$ cat src/rtl/mips_hazard_unit.sv
// Scoreboard-based hazard and forwarding controller for the pipelined MIPS core.
// Tracks in-flight destinations from EX to WB and derives stall/flush/bubble and operand forward selects.
module mips_hazard_unit #(
  parameter int NSTAGE     = 3,
  parameter int REGBITS    = 5,
  parameter int ALU_AVAIL  = 1,
  parameter int LOAD_AVAIL = 2,
  parameter int FWD_EN     = 1,
  parameter int CNTW       = 16
) (
  input  logic               clk,
  input  logic               reset,
  input  logic               id_valid,
  input  logic [REGBITS-1:0] id_rs,
  input  logic [REGBITS-1:0] id_rt,
  input  logic               id_use_rs,
  input  logic               id_use_rt,
  input  logic               id_regwrite,
  input  logic               id_load,
  input  logic [REGBITS-1:0] id_wa,
  input  logic               redirect,
  input  logic               cnt_clr,
  output logic               stall,
  output logic               flush_ifid,
  output logic               bubble_idex,
  output logic [3:0]         fwd_a,
  output logic [3:0]         fwd_b,
  output logic [CNTW-1:0]    stall_cnt,
  output logic [CNTW-1:0]    flush_cnt
);

  logic [NSTAGE:1]    v_q, v_d;
  logic [NSTAGE:1]    wr_q, wr_d;
  logic [NSTAGE:1]    ld_q, ld_d;
  logic [REGBITS-1:0] wa_q [1:NSTAGE];
  logic [REGBITS-1:0] wa_d [1:NSTAGE];

  logic [NSTAGE:1]    match_rs, match_rt;
  logic [4:0]         res_rs, res_rt;
  logic [CNTW-1:0]    stall_cnt_q, stall_cnt_d;
  logic [CNTW-1:0]    flush_cnt_q, flush_cnt_d;

  // Picks the youngest matching stage and decides whether its result is already on a bus.
  // Returns {blocked, fwd_sel}; a blocked source reports select 0.
  function automatic logic [4:0] resolve(input logic [NSTAGE:1] m, input logic [NSTAGE:1] ld);
    int   k_sel;
    logic hit;
    logic ld_sel;
    logic blk;
    k_sel  = 0;
    hit    = 1'b0;
    ld_sel = 1'b0;
    for (int k = NSTAGE; k >= 1; k--) begin
      if (m[k]) begin
        k_sel  = k;
        ld_sel = ld[k];
        hit    = 1'b1;
      end
    end
    blk = 1'b0;
    if (hit) begin
      if (FWD_EN != 0) blk = ld_sel ? (k_sel < LOAD_AVAIL) : (k_sel < ALU_AVAIL);
      else             blk = (k_sel < NSTAGE);
    end
    return {blk, blk ? 4'd0 : 4'(k_sel)};
  endfunction

  always_comb begin
    match_rs = '0;
    match_rt = '0;
    for (int k = 1; k <= NSTAGE; k++) begin
      // wa != 0 keeps $0 from ever matching, even when a source reads $0.
      match_rs[k] = id_use_rs & v_q[k] & wr_q[k] & (wa_q[k] != '0) & (wa_q[k] == id_rs);
      match_rt[k] = id_use_rt & v_q[k] & wr_q[k] & (wa_q[k] != '0) & (wa_q[k] == id_rt);
    end
    res_rs = resolve(match_rs, ld_q);
    res_rt = resolve(match_rt, ld_q);
  end

  // The scoreboard clears asynchronously; flush is additionally gated so it is quiet during reset.
  always_comb begin
    flush_ifid  = redirect & reset;
    stall       = reset & id_valid & (res_rs[4] | res_rt[4]) & ~redirect;
    bubble_idex = stall | flush_ifid;
    fwd_a       = id_valid ? res_rs[3:0] : 4'd0;
    fwd_b       = id_valid ? res_rt[3:0] : 4'd0;
  end

  always_comb begin
    v_d     = '0;
    wr_d    = '0;
    ld_d    = '0;
    v_d[1]  = id_valid & ~bubble_idex;
    wr_d[1] = id_regwrite;
    ld_d[1] = id_load;
    wa_d[1] = id_wa;
    for (int k = 2; k <= NSTAGE; k++) begin
      v_d[k]  = v_q[k-1];
      wr_d[k] = wr_q[k-1];
      ld_d[k] = ld_q[k-1];
      wa_d[k] = wa_q[k-1];
    end
  end

  always_comb begin
    stall_cnt_d = stall_cnt_q;
    flush_cnt_d = flush_cnt_q;
    if (cnt_clr) begin
      stall_cnt_d = '0;
      flush_cnt_d = '0;
    end else begin
      if (stall && (stall_cnt_q != '1))      stall_cnt_d = stall_cnt_q + CNTW'(1);
      if (flush_ifid && (flush_cnt_q != '1)) flush_cnt_d = flush_cnt_q + CNTW'(1);
    end
  end

  always_ff @(posedge clk or negedge reset) begin
    if (!reset) begin
      v_q         <= '0;
      wr_q        <= '0;
      ld_q        <= '0;
      stall_cnt_q <= '0;
      flush_cnt_q <= '0;
    end else begin
      v_q         <= v_d;
      wr_q        <= wr_d;
      ld_q        <= ld_d;
      stall_cnt_q <= stall_cnt_d;
      flush_cnt_q <= flush_cnt_d;
    end
  end

  // Addresses are qualified by v, so they need no reset.
  always_ff @(posedge clk) begin
    for (int k = 1; k <= NSTAGE; k++) wa_q[k] <= wa_d[k];
  end

  assign stall_cnt = stall_cnt_q;
  assign flush_cnt = flush_cnt_q;

endmodule

$ cat config.mk
export PLATFORM = asap7
export DESIGN_NAME = mips_hazard_unit
export DESIGN_NICKNAME = d
export VERILOG_FILES = /design/src/rtl/mips_hazard_unit.sv
export SDC_FILE = /design/constraint.sdc
export NUM_CORES = 1
export LEC_CHECK = 0
export BUFFER_PORTS_ARGS = -buffer_cell BUFx2_ASAP7_75t_R
export CAP_MARGIN = 20
export CORE_UTILIZATION = 60
export CORNER = TC
export CTS_BUF_LIST = BUFx4_ASAP7_75t_R
export CTS_CLUSTER_DIAMETER = 50
export DETAILED_ROUTE_END_ITERATION = 12
export PLACE_DENSITY = 0.91
export REMOVE_ABC_BUFFERS = 1
export SLEW_MARGIN = 20
export SYNTH_ARGS = -nofsm -noshare
export SYNTH_HDL_FRONTEND = slang
export SYNTH_SLANG_ARGS = --single-unit
$ cat constraint.sdc
# times in ps, capacitances in fF
create_clock -name clk -period 550 [get_ports clk]
set_input_delay 137.5 -clock clk [delete_from_list [all_inputs] [get_ports clk]]
set_output_delay 137.5 -clock clk [all_outputs]
set_load 1 [all_outputs]
$ cat asap7_excerpts/config.mk
# From asap7/config.mk (excerpt)
# The design's config.mk overrides what is set with ?=.
export DONT_USE_CELLS          = *x1p*_ASAP7* *xp*_ASAP7*
export DONT_USE_CELLS          += SDF* ICG*
export PLACE_DENSITY ?= 0.60
export MIN_ROUTING_LAYER       ?= M2
export MIN_CLK_ROUTING_LAYER   ?= M4
export MAX_ROUTING_LAYER       ?= M7
$ cat asap7_excerpts/tech.lef
# From asap7/lef/asap7_tech_1x_201209.lef (excerpt)
LAYER M2
  TYPE ROUTING ;
  DIRECTION HORIZONTAL ;
  WIDTH 0.018 ;
  PITCH 0.045 0.036 ;
END M2
LAYER M3
  TYPE ROUTING ;
  DIRECTION VERTICAL ;
  PITCH 0.036 ;
  WIDTH 0.018 ;
END M3
LAYER M4
  TYPE ROUTING ;
  DIRECTION HORIZONTAL ;
  PITCH 0.048 ;
  WIDTH 0.024 ;
END M4
LAYER M5
  TYPE ROUTING ;
  DIRECTION VERTICAL ;
  PITCH 0.048 ;
  WIDTH 0.024 ;
END M5
LAYER M6
  TYPE ROUTING ;
  DIRECTION HORIZONTAL ;
  PITCH 0.064 ;
  WIDTH 0.032 ;
END M6
LAYER M7
  TYPE ROUTING ;
  DIRECTION VERTICAL ;
  PITCH 0.064 ;
  WIDTH 0.032 ;
  TYPE ROUTING ;
  DIRECTION VERTICAL ;
END M7
# From asap7/lef/asap7sc7p5t_28_R_1x_220121a.lef (excerpt)
SITE asap7sc7p5t
  CLASS CORE ;
  SIZE 0.054 BY 0.270 ;
END asap7sc7p5t
$ cat asap7_excerpts/setRC.tcl
# From asap7/setRC.tcl (excerpt)
# Resistance in kohm and capacitance in fF, per um of wire. Final timing uses extracted values instead.
set_layer_rc -layer M2 -resistance 4.62311E-02 -capacitance 1.84542E-01
set_layer_rc -layer M3 -resistance 3.63251E-02 -capacitance 1.53955E-01
set_layer_rc -layer M4 -resistance 2.03083E-02 -capacitance 1.89434E-01
set_layer_rc -layer M5 -resistance 1.93005E-02 -capacitance 1.71593E-01
set_layer_rc -layer M6 -resistance 1.18619E-02 -capacitance 1.76146E-01
set_layer_rc -layer M7 -resistance 1.25311E-02 -capacitance 1.47030E-01
set_wire_rc -signal -resistance 3.23151E-02 -capacitance 1.73323E-01
set_wire_rc -clock -resistance 5.13971E-02 -capacitance 1.44549E-01
$ cat asap7_excerpts/cells.lib
/* Excerpt of the cell library that the flow read, with its values unchanged. It holds, for a
   selection of cell families, the type with the most instances after synthesis (run 1). It also
   covers part of the worst setup path after layout (run 1). Delay tables are given for some arcs of
   that path. All files have the units and conditions of the first. Other cells, attributes and
   tables are omitted. */
/* asap7/lib/NLDM/asap7sc7p5t_INVBUF_RVT_TT_nldm_220122.lib.gz */
library (asap7sc7p5t_INVBUF_RVT_TT_nldm_211120) {
  delay_model : table_lookup;
  capacitive_load_unit (1,ff);
  leakage_power_unit : "1pW";
  time_unit : "1ps";
  voltage_unit : "1V";
  input_threshold_pct_fall : 50;
  input_threshold_pct_rise : 50;
  nom_temperature : 25;
  nom_voltage : 0.7;
  output_threshold_pct_fall : 50;
  output_threshold_pct_rise : 50;
  slew_lower_threshold_pct_fall : 10;
  slew_lower_threshold_pct_rise : 10;
  slew_upper_threshold_pct_fall : 90;
  slew_upper_threshold_pct_rise : 90;
  operating_conditions (PVT_0P7V_25C) {
    process : 1;
    temperature : 25;
    voltage : 0.7;
  }
  lu_table_template (delay_template_7x7_x1) {
    variable_1 : input_net_transition;
    variable_2 : total_output_net_capacitance;
  }
  cell (BUFx2_ASAP7_75t_R) {
    area : 0.0729;
    pin (Y) {
      direction : output;
      function : "A";
      timing () {
        related_pin : "A";
        timing_sense : positive_unate;
        timing_type : combinational;
        cell_rise (delay_template_7x7_x1) {
          index_1 ("5, 10, 20, 40, 80, 160, 320");
          index_2 ("1.44, 2.88, 5.76, 11.52, 23.04, 46.08, 92.16");
          values ( \
            "17.1391, 20.4947, 26.5415, 38.1179, 60.9729, 106.576, 197.685", \
            "18.9382, 22.2233, 28.3809, 39.8884, 62.7182, 108.327, 199.436", \
            "22.2077, 25.515, 31.5351, 43.0399, 65.9169, 111.526, 202.637", \
            "27.6291, 31.04, 37.1229, 48.6769, 71.4952, 117.088, 208.215", \
            "34.9755, 38.488, 44.615, 56.2311, 79.1033, 124.755, 215.846", \
            "44.65, 48.4698, 54.6971, 66.3408, 89.2373, 135.164, 226.117", \
            "56.8816, 61.3067, 67.9985, 79.7046, 102.412, 148.057, 239.265" \
          );
        }
      }
    }
    pin (A) {
      direction : input;
      capacitance : 0.534279;
    }
  }
  cell (INVx1_ASAP7_75t_R) {
    area : 0.04374;
    leakage_power () {
      value : 51.1588;
    }
    pin (Y) {
      direction : output;
      function : "!A";
    }
    pin (A) {
      direction : input;
      capacitance : 0.619928;
    }
  }
}
/* asap7/lib/NLDM/asap7sc7p5t_SEQ_RVT_TT_nldm_220123.lib */
library (asap7sc7p5t_SEQ_RVT_TT_nldm_220123) {
  cell (DFFASRHQNx1_ASAP7_75t_R) {
    area : 0.37908;
    leakage_power () {
      value : 288.555;
    }
    pin (QN) {
      direction : output;
      function : "IQN";
    }
    pin (CLK) {
      direction : input;
      capacitance : 0.462899;
    }
    pin (D) {
      direction : input;
      capacitance : 0.561679;
    }
    pin (RESETN) {
      direction : input;
      capacitance : 0.73979;
    }
    pin (SETN) {
      direction : input;
      capacitance : 1.07945;
    }
    ff (IQN,IQNN) {
      clear : "!SETN";
      clocked_on : "CLK";
      next_state : "!D";
      preset : "!RESETN";
    }
  }
}
/* asap7/lib/NLDM/asap7sc7p5t_SIMPLE_RVT_TT_nldm_211120.lib.gz */
library (asap7sc7p5t_SIMPLE_RVT_TT_nldm_211120) {
  lu_table_template (delay_template_7x7_x1) {
    variable_1 : input_net_transition;
    variable_2 : total_output_net_capacitance;
  }
  cell (NOR2x1_ASAP7_75t_R) {
    area : 0.08748;
    pin (Y) {
      direction : output;
      function : "(!A * !B)";
      timing () {
        related_pin : "A";
        timing_sense : negative_unate;
        timing_type : combinational;
        cell_rise (delay_template_7x7_x1) {
          index_1 ("5, 10, 20, 40, 80, 160, 320");
          index_2 ("0.72, 1.44, 2.88, 5.76, 11.52, 23.04, 46.08");
          values ( \
            "9.49606, 12.3667, 18.0219, 29.2492, 51.6506, 96.4158, 185.878", \
            "11.0345, 13.9278, 19.6124, 30.8605, 53.2708, 98.0424, 187.542", \
            "13.4771, 16.6966, 22.4117, 33.688, 56.1423, 100.93, 190.424", \
            "16.7342, 20.6124, 27.3509, 39.1046, 61.6119, 106.296, 196.011", \
            "20.8504, 25.9927, 34.468, 48.3573, 72.3288, 116.989, 206.751", \
            "25.2769, 32.434, 43.7216, 61.7229, 90.5384, 138.6, 228.136", \
            "29.8446, 39.6717, 55.2448, 79.5158, 115.908, 174.668, 271.132" \
          );
        }
      }
    }
    pin (A) {
      direction : input;
      capacitance : 1.00136;
    }
    pin (B) {
      direction : input;
      capacitance : 1.01718;
    }
  }
  cell (OR3x1_ASAP7_75t_R) {
    area : 0.08748;
    leakage_power () {
      value : 98.7865;
    }
    pin (Y) {
      direction : output;
      function : "(A) + (B) + (C)";
    }
    pin (A) {
      direction : input;
      capacitance : 0.591509;
    }
    pin (B) {
      direction : input;
      capacitance : 0.553062;
    }
    pin (C) {
      direction : input;
      capacitance : 0.553348;
    }
  }
}
# ---- Word-level counts from Yosys, hierarchy flattened
# Memory sizes are Yosys's and may differ from the RTL's.
# Cells that the tools add are included.
dict set report op_classes {
  n_reduce_logical 7
  n_eq_ne 8
  n_addsub 2
  order_cmp 4
  bitwise 33
  muxes 30
}
# cell n
set ops {}
lappend ops {{$lt 32x2->1 const B} 2}
lappend ops {{$lt 32x3->1 const B} 2}
lappend ops {{$mux 16} 4}
lappend ops {{$mux 32} 2}
lappend ops {{$add 16x1->16 const B} 2}
lappend ops {{$ne 16x16->1 const B} 2}
lappend ops {{$eq 5x5->1} 6}
lappend ops {{$and 1x1->1} 29}
lappend ops {{$mux 1} 16}
lappend ops {{$mux 4} 4}
lappend ops {{$reduce_bool 5->1} 3}
lappend ops {{$mux 2} 4}
lappend ops {{$reduce_bool 2->1} 2}
lappend ops {{$logic_and 1x1->1} 2}
lappend ops {{$not 1->1} 2}
lappend ops {{$or 1x1->1} 2}
dict set report word_totals {
  register_bits 41
  ram_bits 15
  memories 1
}
# name words width rd rd_clocked_by_memory_dff write_ports line
set memory_table {}
lappend memory_table {wa_q 3 5 3 0 3 35} ;# logic [REGBITS-1:0] wa_q [1:NSTAGE];

# ---- Longest topological paths before layout
# Gate-level depths: netlist (run 1).
dict set report depth {
  word_depth 16
  ltp_mapped 8
  ltp_nobuf 6
}

# ---- Least setup slack after synthesis (run 1)
# No wires, ideal clock.
dict set report synth_path {
  path_type {input -> output}
  start {input id_rt[2]}
  end {output bubble_idex}
  path_buffers 1
  t_arrival_ps 298.1
  setup_slack_ps 114.4
  path_stages 6
  t_required_ps 412.5
  cell_sequence {XOR2x2 -> AND4x2 -> AOI22x1 -> NOR2x1 -> OR2x2 -> BUFx2}
}
dict set report synth_between {
  elab_chain_len 12
  word_cells_on_any_way 23
}
# element line
set synth_lines {}
lappend synth_lines {{start: declaration} 15} ;# input logic [REGBITS-1:0] id_rt,
lappend synth_lines {{$eq 5x5->1} 74} ;# match_rt[k] = id_use_rt & v_q[k] & wr_q[k] & (wa_q[k] != '0) & (wa_q[k] == id_rt);
lappend synth_lines {{$and 1x1->1} 74}
lappend synth_lines {{$mux 2} 54} ;# if (m[k]) begin
lappend synth_lines {{$mux 32 (2 in series)} 54}
lappend synth_lines {{$lt 32x2->1 or $lt 32x3->1 (tied branches)} 62} ;# if (FWD_EN != 0) blk = ld_sel ? (k_sel < LOAD_AVAIL) : (k_sel < ALU_AVAIL);
lappend synth_lines {{$mux 1} 62}
lappend synth_lines {{$mux 1 (*)} 61} ;# if (hit) begin
lappend synth_lines {{$or 1x1->1 (*)} 83} ;# stall = reset & id_valid & (res_rs[4] | res_rt[4]) & ~redirect;
lappend synth_lines {{$and 1x1->1 (*) (2 in series)} 83}
lappend synth_lines {{net stall} 23} ;# output logic stall,
lappend synth_lines {{$or 1x1->1 (*)} 84} ;# bubble_idex = stall | flush_ifid;
lappend synth_lines {{end: declaration} 25} ;# output logic bubble_idex,
# Mark *: on every way through the listed nets, which the timed path passes. The rest lies on a longest branch.

# ---- The excerpt's cells in the synthesized netlist (run 1)
# cell n total_area_um2
set synth_cells_by_type {}
lappend synth_cells_by_type {INVx1 53 2.318}
lappend synth_cells_by_type {DFFASRHQNx1 39 14.784}
lappend synth_cells_by_type {OR3x1 19 1.662}
lappend synth_cells_by_type {BUFx2 9 0.656}
lappend synth_cells_by_type {NOR2x1 5 0.437}
lappend synth_cells_by_type {{other types (30)} 171 23.255}
lappend synth_cells_by_type {{all cells} 296 43.113}

# ---- Slew, load and delay along the final worst setup path (run 1)
# Loads are pin plus wire capacitance. Wire resistance can move a delay away from a plain table lookup.
dict set report layout_path_start {
  path_type {register -> output}
  launch_clk_at_ps 57.3
}
# cell arc edges wire_delay_in_ps in_slew_ps output_load_fF arc_delay_ps t_out_ps
set layout_path_arcs {}
lappend layout_path_arcs {DFFHQNx1 {CLK to QN} {rise to fall} 0.0 26.8 4.00 70.5 127.8}
lappend layout_path_arcs {AND5x1 {D to Y} {fall to fall} 0.1 43.8 0.88 36.0 163.9}
lappend layout_path_arcs {OR3x1 {C to Y} {fall to fall} 0.1 10.3 1.63 33.4 197.4}
lappend layout_path_arcs {OR5x1 {E to Y} {fall to fall} 0.3 18.6 6.89 75.5 273.1}
lappend layout_path_arcs {NOR2x1 {A to Y} {fall to rise} 0.4 60.4 1.37 22.9 296.4}
lappend layout_path_arcs {OR2x2 {A to Y} {rise to rise} 0.2 26.8 1.74 26.6 323.2}
lappend layout_path_arcs {BUFx2 {A to Y} {rise to rise} 0.1 12.6 1.11 19.0 342.2}
dict set report layout_capture {
  t_arrival_ps 342.3
  t_required_ps 412.5
  setup_slack_ps 70.2
}

==> summary.json, run 1 <==
{
  "outcome": {
    "outcome": "completed"
  },
  "sta": {
    "highest_clock_rate_mhz": 2080,
    "grt_setup_unrepaired": "false",
    "timing.final.max_slew_violations": 0,
    "worst_slew_margin_rel_pct": 39.4,
    "worst-slew-pin-transition_ps": 194,
    "whs_ps": 44.4,
    "finalWorstPathRequiredPeriod_ps": 480,
    "fin_setup_tns_ps": 0,
    "hold_violations": 0,
    "ratio_of_final_minimum_period_to_clock_period_pct": 87.2,
    "worst_clock_skew_ps": 5.31,
    "setup_viol": 0
  },
  "synth": {
    "ys_async_sr_fraction_pct": 72.2,
    "sequential_to_total_area_share_from_yosys_stat_pct": 44.4,
    "distinct_cells_synth": 35,
    "synth.cell_area_sq_um": 43.1,
    "yosysWarningCount": 2,
    "synth_area_leaders": "DFFASRHQNx1 (34%), DFFHQNx1 (10%), XOR2x2 (6.7%)",
    "synth_top_area_share_pct": 34.3,
    "syn-mean-instance-area_sq_um": 0.146,
    "synthCells": 296,
    "synth_seq_cells": 54,
    "postSynth.topFlopCell": "DFFASRHQNx1",
    "synth_top_area_cell": "DFFASRHQNx1"
  },
  "die": {
    "num_io_pins": 67,
    "die_x_um": 10.5,
    "dieHeight_um": 10.5,
    "placeable_area_sq_um": 70.5,
    "die_area_sq_um": 110,
    "initial_utilization_pct": 61.1,
    "row_count": 31
  },
  "clock_tree": {
    "post-cts-setup-buffers": 0,
    "number_of_buffers_on_the_longest_clock_path": 2,
    "cts-buffers-inserted": 5,
    "cts.sink_count": 54,
    "clk_pin_slew_ps": 31,
    "tritoncts": "done",
    "insertion_delay_ps": 60,
    "post_cts_sizing": 0,
    "clk_root_buffer_cell": "BUFx4",
    "cts.hold.buffers_added": 0,
    "htree_levels": 2
  },
  "setup_path": {
    "critical_path_class": "flop to output pin",
    "critical_path.reg2reg.startpoint": "stall_cnt[10]",
    "critical_path_arrival_ps": 342,
    "timing.reg2reg.setup_slack_ps": 185,
    "worst-endpoint-required_ps": 413,
    "critical_path.max_fanout": 10,
    "worstReg2RegEnd": "stall_cnt[9]",
    "reg2regPathDepth": 6,
    "setup.worst_path.start_class": "flop",
    "crit_end_element": "output pin"
  },
  "detailed_routing": {
    "wire_length_per_cell_um": 1.70,
    "dr_total_vias": 2969,
    "wirelength_um": 782,
    "highest-signal-layer": "M5",
    "m3_length_um": 393,
    "drt-initial-drc-count": 62,
    "drt-m2-wl_um": 261,
    "postRouteAntennaNets": 0,
    "first_pass_iters": 4,
    "m4_wirelength_um": 81,
    "detail_route.vias_per_cell": 6.47,
    "drc": 0
  },
  "min_path": {
    "hold_path_cell_cnt": 1,
    "min-delay-start": "v_q[1]",
    "worstHoldPathType": "flop to flop",
    "hold_end": "v_q[2]"
  },
  "cells_and_area": {
    "final_nets": 420,
    "design_area_sq_um": 51.0,
    "antenna_diode_instance_count": 0,
    "synthToLayoutAreaGrowth_pct": 18.4,
    "most_common_library_cell_in_the_layout_ignoring_fill_and_taps": "BUFx2",
    "final_core_util_pct": 72.4,
    "post_route_cells_drive_above_1_share_pct": 35.3,
    "most-common-layout-cells": "BUFx2 (62), INVx1 (54), DFFASRHQNx1 (39), TIEHIx1 (39), OR3x1 (19)"
  },
  "global_route": {
    "grt_usage_pct": 8.81,
    "grt_max_degree": 41,
    "grt_pass1_wl_um": 1270,
    "grt_overflow": 0,
    "number_of_global_route_vias_before_repair": 2873
  },
  "placement": {
    "port_buffers": 62,
    "dp.final_hpwl_um": 617,
    "place.gp.congestion": 0.596,
    "placedInstanceArea_sq_um": 50.3
  },
  "power": {
    "static-leakage-power_nw": 37.8,
    "power.density_nw_per_um2": 3270,
    "irDropWorstVdd_mv": 1.29,
    "finalPower_w": 0.000167
  },
  "flow_run": {
    "timing.max_cap.violations": 0
  }
}
final cells by class:
type	count	area, sq um
sequential	54	19.2
timing repair buffer	64	4.69
clock buffer	5	0.510
inverter	53	2.32
clock inverter	3	0.204
multi-input combinational	175	20.5
tap	62	1.81
tie	43	1.88
fill	349	19.5
how the worst max path moves through the flow:
stage / startpoint / endpoint / cells past startpoint
after floorplan: id_rt[4] / fwd_b[0] / 5
after global placement: id_rt[4] / fwd_b[0] / 7
after detailed placement: id_rt[2] / bubble_idex / 7
after CTS: wa_q[0][5] / bubble_idex / 6
after global routing: wa_q[0][5] / bubble_idex / 6
final: wa_q[0][6] / bubble_idex / 6
report_power, final:
group | total (W) | internal (W) | switching, W
sequential | 0.0000853 | 0.0000819 | 0.00000345
clock | 0.0000554 | 0.0000186 | 0.0000367
combinational | 0.0000263 | 0.0000126 | 0.0000137
sequential cells by signal, indices dropped and copies added, names as in the netlist:
register   cells
flush_cnt     16
stall_cnt     16
wa_q          15
v_q            3
wr_q           3
ld_q           1
synth_stat cells, drive strengths merged, types with 3 or more instances:
library cell and instances:
OR4 15, AND4 5, OR3 19, OA21 5, AND5 4, NOR3 3, INV 53, NAND2 9
AOI21 7, OAI21 16, OR5 8, OA211 3, NOR2 5, NAND3 4, BUF 12, DFFHQN 15
XNOR2 18, OR2 6, XOR2 18, DFFASRHQN 39, AND2 12, AND3 14
kinds of logic (layout without fill, tap and decap cells):
family,count (synthesis),after routing,share of synthesized area (%)
buffers and inverters,65,125,7.91
xor gates and xnor gates,36,36,13.5
other,2,43,0.203
DFF,54,54,44.4
AOI/OAI and AO/OA,35,35,9.37
and+or+nand+nor,104,104,24.6
per-layer routing:
layer,vias to the layer above,track usage (%)
M1,1126,-
M2,1612,18.2
M3,178,18.1
M4,53,3.01
M5,0,3.82
M6,0,0
M7,-,0
stage by stage:
step,setup WS (ps),std cells
after floorplan,125,325
after global placement,78.0,451
after detailed placement,74.0,451
after CTS,69.3,459
after global routing,57.9,459
final,70.2,459
critical path: stages, from the launching register on:
cell	delay (ps)
DFFHQNx1	70
AND5x1	36
OR3x1	33
OR5x1	75
NOR2x1	23
OR2x2	27
BUFx2	19
Note: power is estimated with default switching activity, not from simulation.
==> run 2, diff against run 1 <==
PLACE_DENSITY = 0.95   (was 0.91)
==> run 2 against run 1 <==
Combinational power barely moved. Core utilization rose by 0.17 points. Die area did not move. Setup slack improved by 0.62 ps. Global-route usage rose by 0.12 points. Final cell count rose by 0.22%. Largest cell class unchanged. Wire length rose by 0.51%. Cell area rose by 0.23%. Clock power rose by 3%. Sequential power barely moved. Sequential share of layout area fell by 0.086 points.
==> summary.json, run 2 (synthesis gave the netlist of run 1 again) <==
{
  "cells_and_area": {
    "antenna_diode_instance_count": 0,
    "final_nets": 421,
    "final_core_util_pct": 72.5,
    "synthToLayoutAreaGrowth_pct": 18.6,
    "most_common_library_cell_in_the_layout_ignoring_fill_and_taps": "BUFx2",
    "most-common-layout-cells": "BUFx2 (62), INVx1 (53), DFFASRHQNx1 (39), TIEHIx1 (39), OR3x1 (19)",
    "layout.cells.non_filler": 460,
    "post_route_cells_drive_above_1_share_pct": 35.7
  },
  "outcome": {
    "outcome": "completed"
  },
  "setup_path": {
    "reg2regPathDepth": 6,
    "critical_path.max_fanout": 10,
    "worst-endpoint-required_ps": 413,
    "slowest_cell_on_crit_path": "OR5x1",
    "timing.critical_path.cells": "AND5x1, OR3x1, OR5x1, NOR2x1, OR2x2, BUFx2",
    "critical_path_arrival_ps": 342,
    "cp_num_buf_inv": 1,
    "crit_end_element": "output pin",
    "timing.reg2reg.setup_slack_ps": 187,
    "critical_path.reg2reg.startpoint": "wa_q[0][7]",
    "slowest_delay_ps": 76,
    "critical_path_class": "flop to output pin",
    "cpLargestDelayFamily": "simple AND/OR/NAND/NOR gates",
    "worstReg2RegEnd": "stall_cnt[12]",
    "setup.worst_path.start_class": "flop"
  },
  "min_path": {
    "hold_path_cell_cnt": 1,
    "worstHoldPathType": "flop to flop",
    "min-delay-start": "wr_q[2]",
    "hold_end": "wr_q[3]"
  },
  "sta": {
    "setup_viol": 0,
    "worst_clock_skew_ps": 4.65,
    "ratio_of_final_minimum_period_to_clock_period_pct": 87.1,
    "grt_setup_unrepaired": "false",
    "fin_setup_tns_ps": 0,
    "highest_clock_rate_mhz": 2090,
    "hold_violations": 0,
    "finalWorstPathRequiredPeriod_ps": 479,
    "worst-slew-pin-transition_ps": 192,
    "worst_slew_margin_rel_pct": 40.0,
    "timing.final.max_slew_violations": 0
  },
  "power": {
    "power.density_nw_per_um2": 3300,
    "comb_power_share_pct": 15.6,
    "irDropWorstVdd_mv": 1.50,
    "internal_power_w": 0.000116,
    "share_clk_of_total_power_pct": 33.8,
    "p_sw_share_pct": 31.5,
    "power.share.sequential_pct": 50.5,
    "power_switching_w": 0.0000532,
    "finalPower_w": 0.000169,
    "static-leakage-power_nw": 38.0
  },
  "detailed_routing": {
    "postRouteAntennaNets": 0,
    "drt-initial-drc-count": 71,
    "wire_length_per_cell_um": 1.71,
    "drc": 0,
    "detail_route.vias_per_cell": 6.50,
    "first_pass_iters": 4,
    "dr_total_vias": 2990,
    "wirelength_um": 786
  },
  "clock_tree": {
    "number_of_buffers_on_the_longest_clock_path": 2,
    "htree_levels": 2,
    "clk_pin_slew_ps": 29,
    "cts.hold.buffers_added": 0,
    "cts-buffers-inserted": 5,
    "post-cts-setup-buffers": 0,
    "tritoncts": "done",
    "cts.sink_count": 54,
    "post_cts_sizing": 0,
    "clk_root_buffer_cell": "BUFx4",
    "insertion_delay_ps": 60
  },
  "die": {
    "dieHeight_um": 10.5,
    "placeable_area_sq_um": 70.5,
    "row_count": 31,
    "num_io_pins": 67,
    "die_x_um": 10.5,
    "initial_utilization_pct": 61.1,
    "die_area_sq_um": 110
  },
  "global_route": {
    "number_of_global_route_vias_before_repair": 2890,
    "grt_max_degree": 29,
    "grt_usage_pct": 8.93,
    "grt_pass1_wl_um": 1290,
    "grt_overflow": 0
  },
  "placement": {
    "place.gp.congestion": 0.591,
    "dp.cells": 452,
    "port_buffers": 62,
    "dp.final_hpwl_um": 630
  },
  "flow_run": {
    "timing.max_cap.violations": 0
  }
}
[run 2: worst max path at each step]
stage,start,endpoint,cells after the start
after floorplan,id_rt[4],fwd_b[0],5
after global placement,id_rt[4],fwd_b[0],7
after detailed placement,id_rt[2],bubble_idex,7
after CTS,wa_q[0][7],bubble_idex,6
after global routing,wa_q[0][6],bubble_idex,6
final,wa_q[0][7],bubble_idex,6
[run 2: area by class of cell]
class	instances	area (sq um)
clock buffer	6	0.612
clock inverter	2	0.131
fill	351	19.4
inverter	53	2.32
multi-input combinational	175	20.5
sequential	54	19.2
tap	62	1.81
tie	43	1.88
timing repair buffer	65	4.78
[run 2: per-layer routing]
metal	global-route usage [%]	vias to the layer above	wire length (um)
M5	3.63	0	43
M6	0	0	0
M1	-	1129	-
M3	18.1	205	389
M2	19.2	1604	268
M7	0	-	0
M4	2.87	52	84
[run 2: per-stage QoR]
step / instance area [sq um] / setup WS [ps] / hold slack (ps)
6_report: 51.1 / 70.8 / 46.4
5_1_grt: 51.1 / 58.6 / 48.5
4_1_cts: 51.1 / 71.4 / 47.3
3_5_place_dp: 50.4 / 73.2 / 51.4
3_3_place_gp: 50.4 / 78.1 / 50.6
2_1_floorplan: 43.8 / 125 / 50.0
[run 2: power by group through the flow]
stage | sequential (W) | clock [W] | combinational (W)
after CTS | 0.0000854 | 0.0000573 | 0.0000262
after floorplan | 0.0000876 | 0 | 0.0000174
after global routing | 0.0000856 | 0.0000609 | 0.0000276
final | 0.0000854 | 0.0000572 | 0.0000264
after global placement | 0.0000881 | 0 | 0.0000257
after detailed placement | 0.0000882 | 0 | 0.0000262
==> run 3, diff against run 2 <==
CORE_UTILIZATION = 57   (was 60)
PLACE_DENSITY = 0.94   (was 0.95)
clock period = 510 ps   (was 550 ps; I/O delays follow)
==> run 3 against run 2 <==
Final cell count decreased by 0.43%. Critical path depth unchanged. Power is 6.6% higher. Hold slack improved by 0.44 ps. Die area grew 4.2%. First-iteration DRC count down 59%. Non-clock buffer count down 2. Global-route usage barely moved. Sequential cell count unchanged. Largest power group unchanged. Largest cell class unchanged. Cell area down 0.43%. Core utilization decreased by 2.1 points.
==> summary.json, run 3 (synthesis gave the netlist of run 1 again) <==
{
  "outcome": {
    "outcome": "completed"
  },
  "sta": {
    "fin_setup_tns_ps": 0,
    "grt_setup_unrepaired": "false",
    "worst-slew-pin-transition_ps": 195,
    "highest_clock_rate_mhz": 2110,
    "setup_viol": 0,
    "hold_violations": 0,
    "worst_clock_skew_ps": 4.70,
    "finalWorstPathRequiredPeriod_ps": 474,
    "ratio_of_final_minimum_period_to_clock_period_pct": 92.9,
    "whs_ps": 46.8,
    "worst_slew_margin_rel_pct": 39.0,
    "timing.final.max_slew_violations": 0
  },
  "cells_and_area": {
    "antenna_diode_instance_count": 0,
    "most-common-layout-cells": "BUFx2 (62), INVx1 (53), DFFASRHQNx1 (39), TIEHIx1 (39), OR3x1 (19)",
    "final.fill_count": 387,
    "design_area_sq_um": 50.9,
    "most_common_library_cell_in_the_layout_ignoring_fill_and_taps": "BUFx2",
    "layout.cells.non_filler": 458,
    "final_nets": 419,
    "post_route_cells_drive_above_1_share_pct": 35.4,
    "synthToLayoutAreaGrowth_pct": 18.1
  },
  "die": {
    "dieHeight_um": 10.7,
    "die_x_um": 10.7,
    "initial_utilization_pct": 59.6,
    "num_io_pins": 67,
    "row_count": 31,
    "placeable_area_sq_um": 72.3,
    "die_area_sq_um": 114
  },
  "min_path": {
    "worstHoldPathType": "flop to flop"
  },
  "setup_path": {
    "setup.worst_path.start_class": "flop",
    "crit_end_element": "output pin",
    "critical_path.max_fanout": 10,
    "critical_path_arrival_ps": 346,
    "critical_path_class": "flop to output pin",
    "worst-endpoint-required_ps": 383
  },
  "power": {
    "comb_power_share_pct": 15.6,
    "power.share.sequential_pct": 51.1,
    "internal_power_w": 0.000122,
    "share_clk_of_total_power_pct": 33.3,
    "power_switching_w": 0.0000585,
    "irDropWorstVdd_mv": 1.38,
    "static-leakage-power_nw": 37.7,
    "p_sw_share_pct": 32.5,
    "power.density_nw_per_um2": 3540,
    "finalPower_w": 0.000180
  },
  "detailed_routing": {
    "postRouteAntennaNets": 0,
    "drc": 0,
    "wire_length_per_cell_um": 1.72,
    "dr_total_vias": 2977,
    "wirelength_um": 790,
    "drt-initial-drc-count": 29,
    "first_pass_iters": 3,
    "detail_route.vias_per_cell": 6.50
  },
  "clock_tree": {
    "htree_levels": 2,
    "post-cts-setup-buffers": 0,
    "cts.sink_count": 54,
    "post_cts_sizing": 0,
    "clk_root_buffer_cell": "BUFx4",
    "insertion_delay_ps": 59,
    "tritoncts": "done",
    "number_of_buffers_on_the_longest_clock_path": 2,
    "cts-buffers-inserted": 5,
    "cts.hold.buffers_added": 0,
    "clk_pin_slew_ps": 29
  },
  "placement": {
    "place.gp.congestion": 0.613,
    "port_buffers": 62,
    "dp.cells": 450,
    "placedInstanceArea_sq_um": 50.2,
    "dp.final_hpwl_um": 637
  },
  "global_route": {
    "grt_overflow": 0,
    "number_of_global_route_vias_before_repair": 2978,
    "grt_max_degree": 40,
    "grt_pass1_wl_um": 1310,
    "grt_usage_pct": 8.94
  },
  "flow_run": {
    "timing.max_cap.violations": 0
  }
}
run 3: metal layers:
metal  wire length (um)  global-route usage (%)  up-vias
M7                    0                       0        -
M6                    0                       0        0
M5                   40                    3.08        0
M4                   96                    3.68       42
M3                  396                    19.0      205
M2                  257                    17.8     1605
M1                    -                       -     1125
run 3: through the flow:
step	utilization (%)	worst slack (ps)
detailed placement	69.5	50.5
finish	70.4	36.1
global route	70.4	24.0
CTS	70.4	36.4
floorplan	-	105
global placement	69.5	53.2
run 3: critical path, cell delays in order, from the launching register on:
cell and delay [ps]:
DFFHQNx1 71, AND5x1 36, OR3x1 33, OR5x1 75, NOR2x1 24, OR2x2 28, BUFx2 20
run 3: final timing paths:
| check | depth (start not counted) | end | start | slack (ps) |
|---|---|---|---|---|
| setup / recovery | 6 | bubble_idex | wa_q[0][6] | 36 |
| hold / removal | 1 | wr_q[3] | wr_q[2] | 47 |
| setup reg to reg | 6 | stall_cnt[12] | wa_q[0][6] | 149 |
| hold reg to reg | 1 | wr_q[3] | wr_q[2] | 47 |
| max in group asynchronous | 2 | stall_cnt[11] | reset | 377 |
| min in group asynchronous | 2 | stall_cnt[1] | reset | 103 |
run 3: layout make-up:
class	instances	area, sq um	share of cell area, %
Multi-Input combinational cell	175	20.5	40.2
Tap cell	62	1.81	3.55
Sequential cell	54	19.2	37.6
Timing Repair Buffer	63	4.61	9.05
Clock inverter	3	0.190	0.372
Inverter	53	2.32	4.55
Clock buffer	5	0.510	1.00
Tie cell	43	1.88	3.69
run 3: power groups by stage:
stage	Sequential (W)	Clock [W]	Combinational (W)
after detailed placement	0.0000951	0	0.0000279
after CTS	0.0000920	0.0000604	0.0000279
after global routing	0.0000922	0.0000636	0.0000295
final	0.0000920	0.0000600	0.0000281
after floorplan	0.0000945	0	0.0000188
after global placement	0.0000950	0	0.0000274
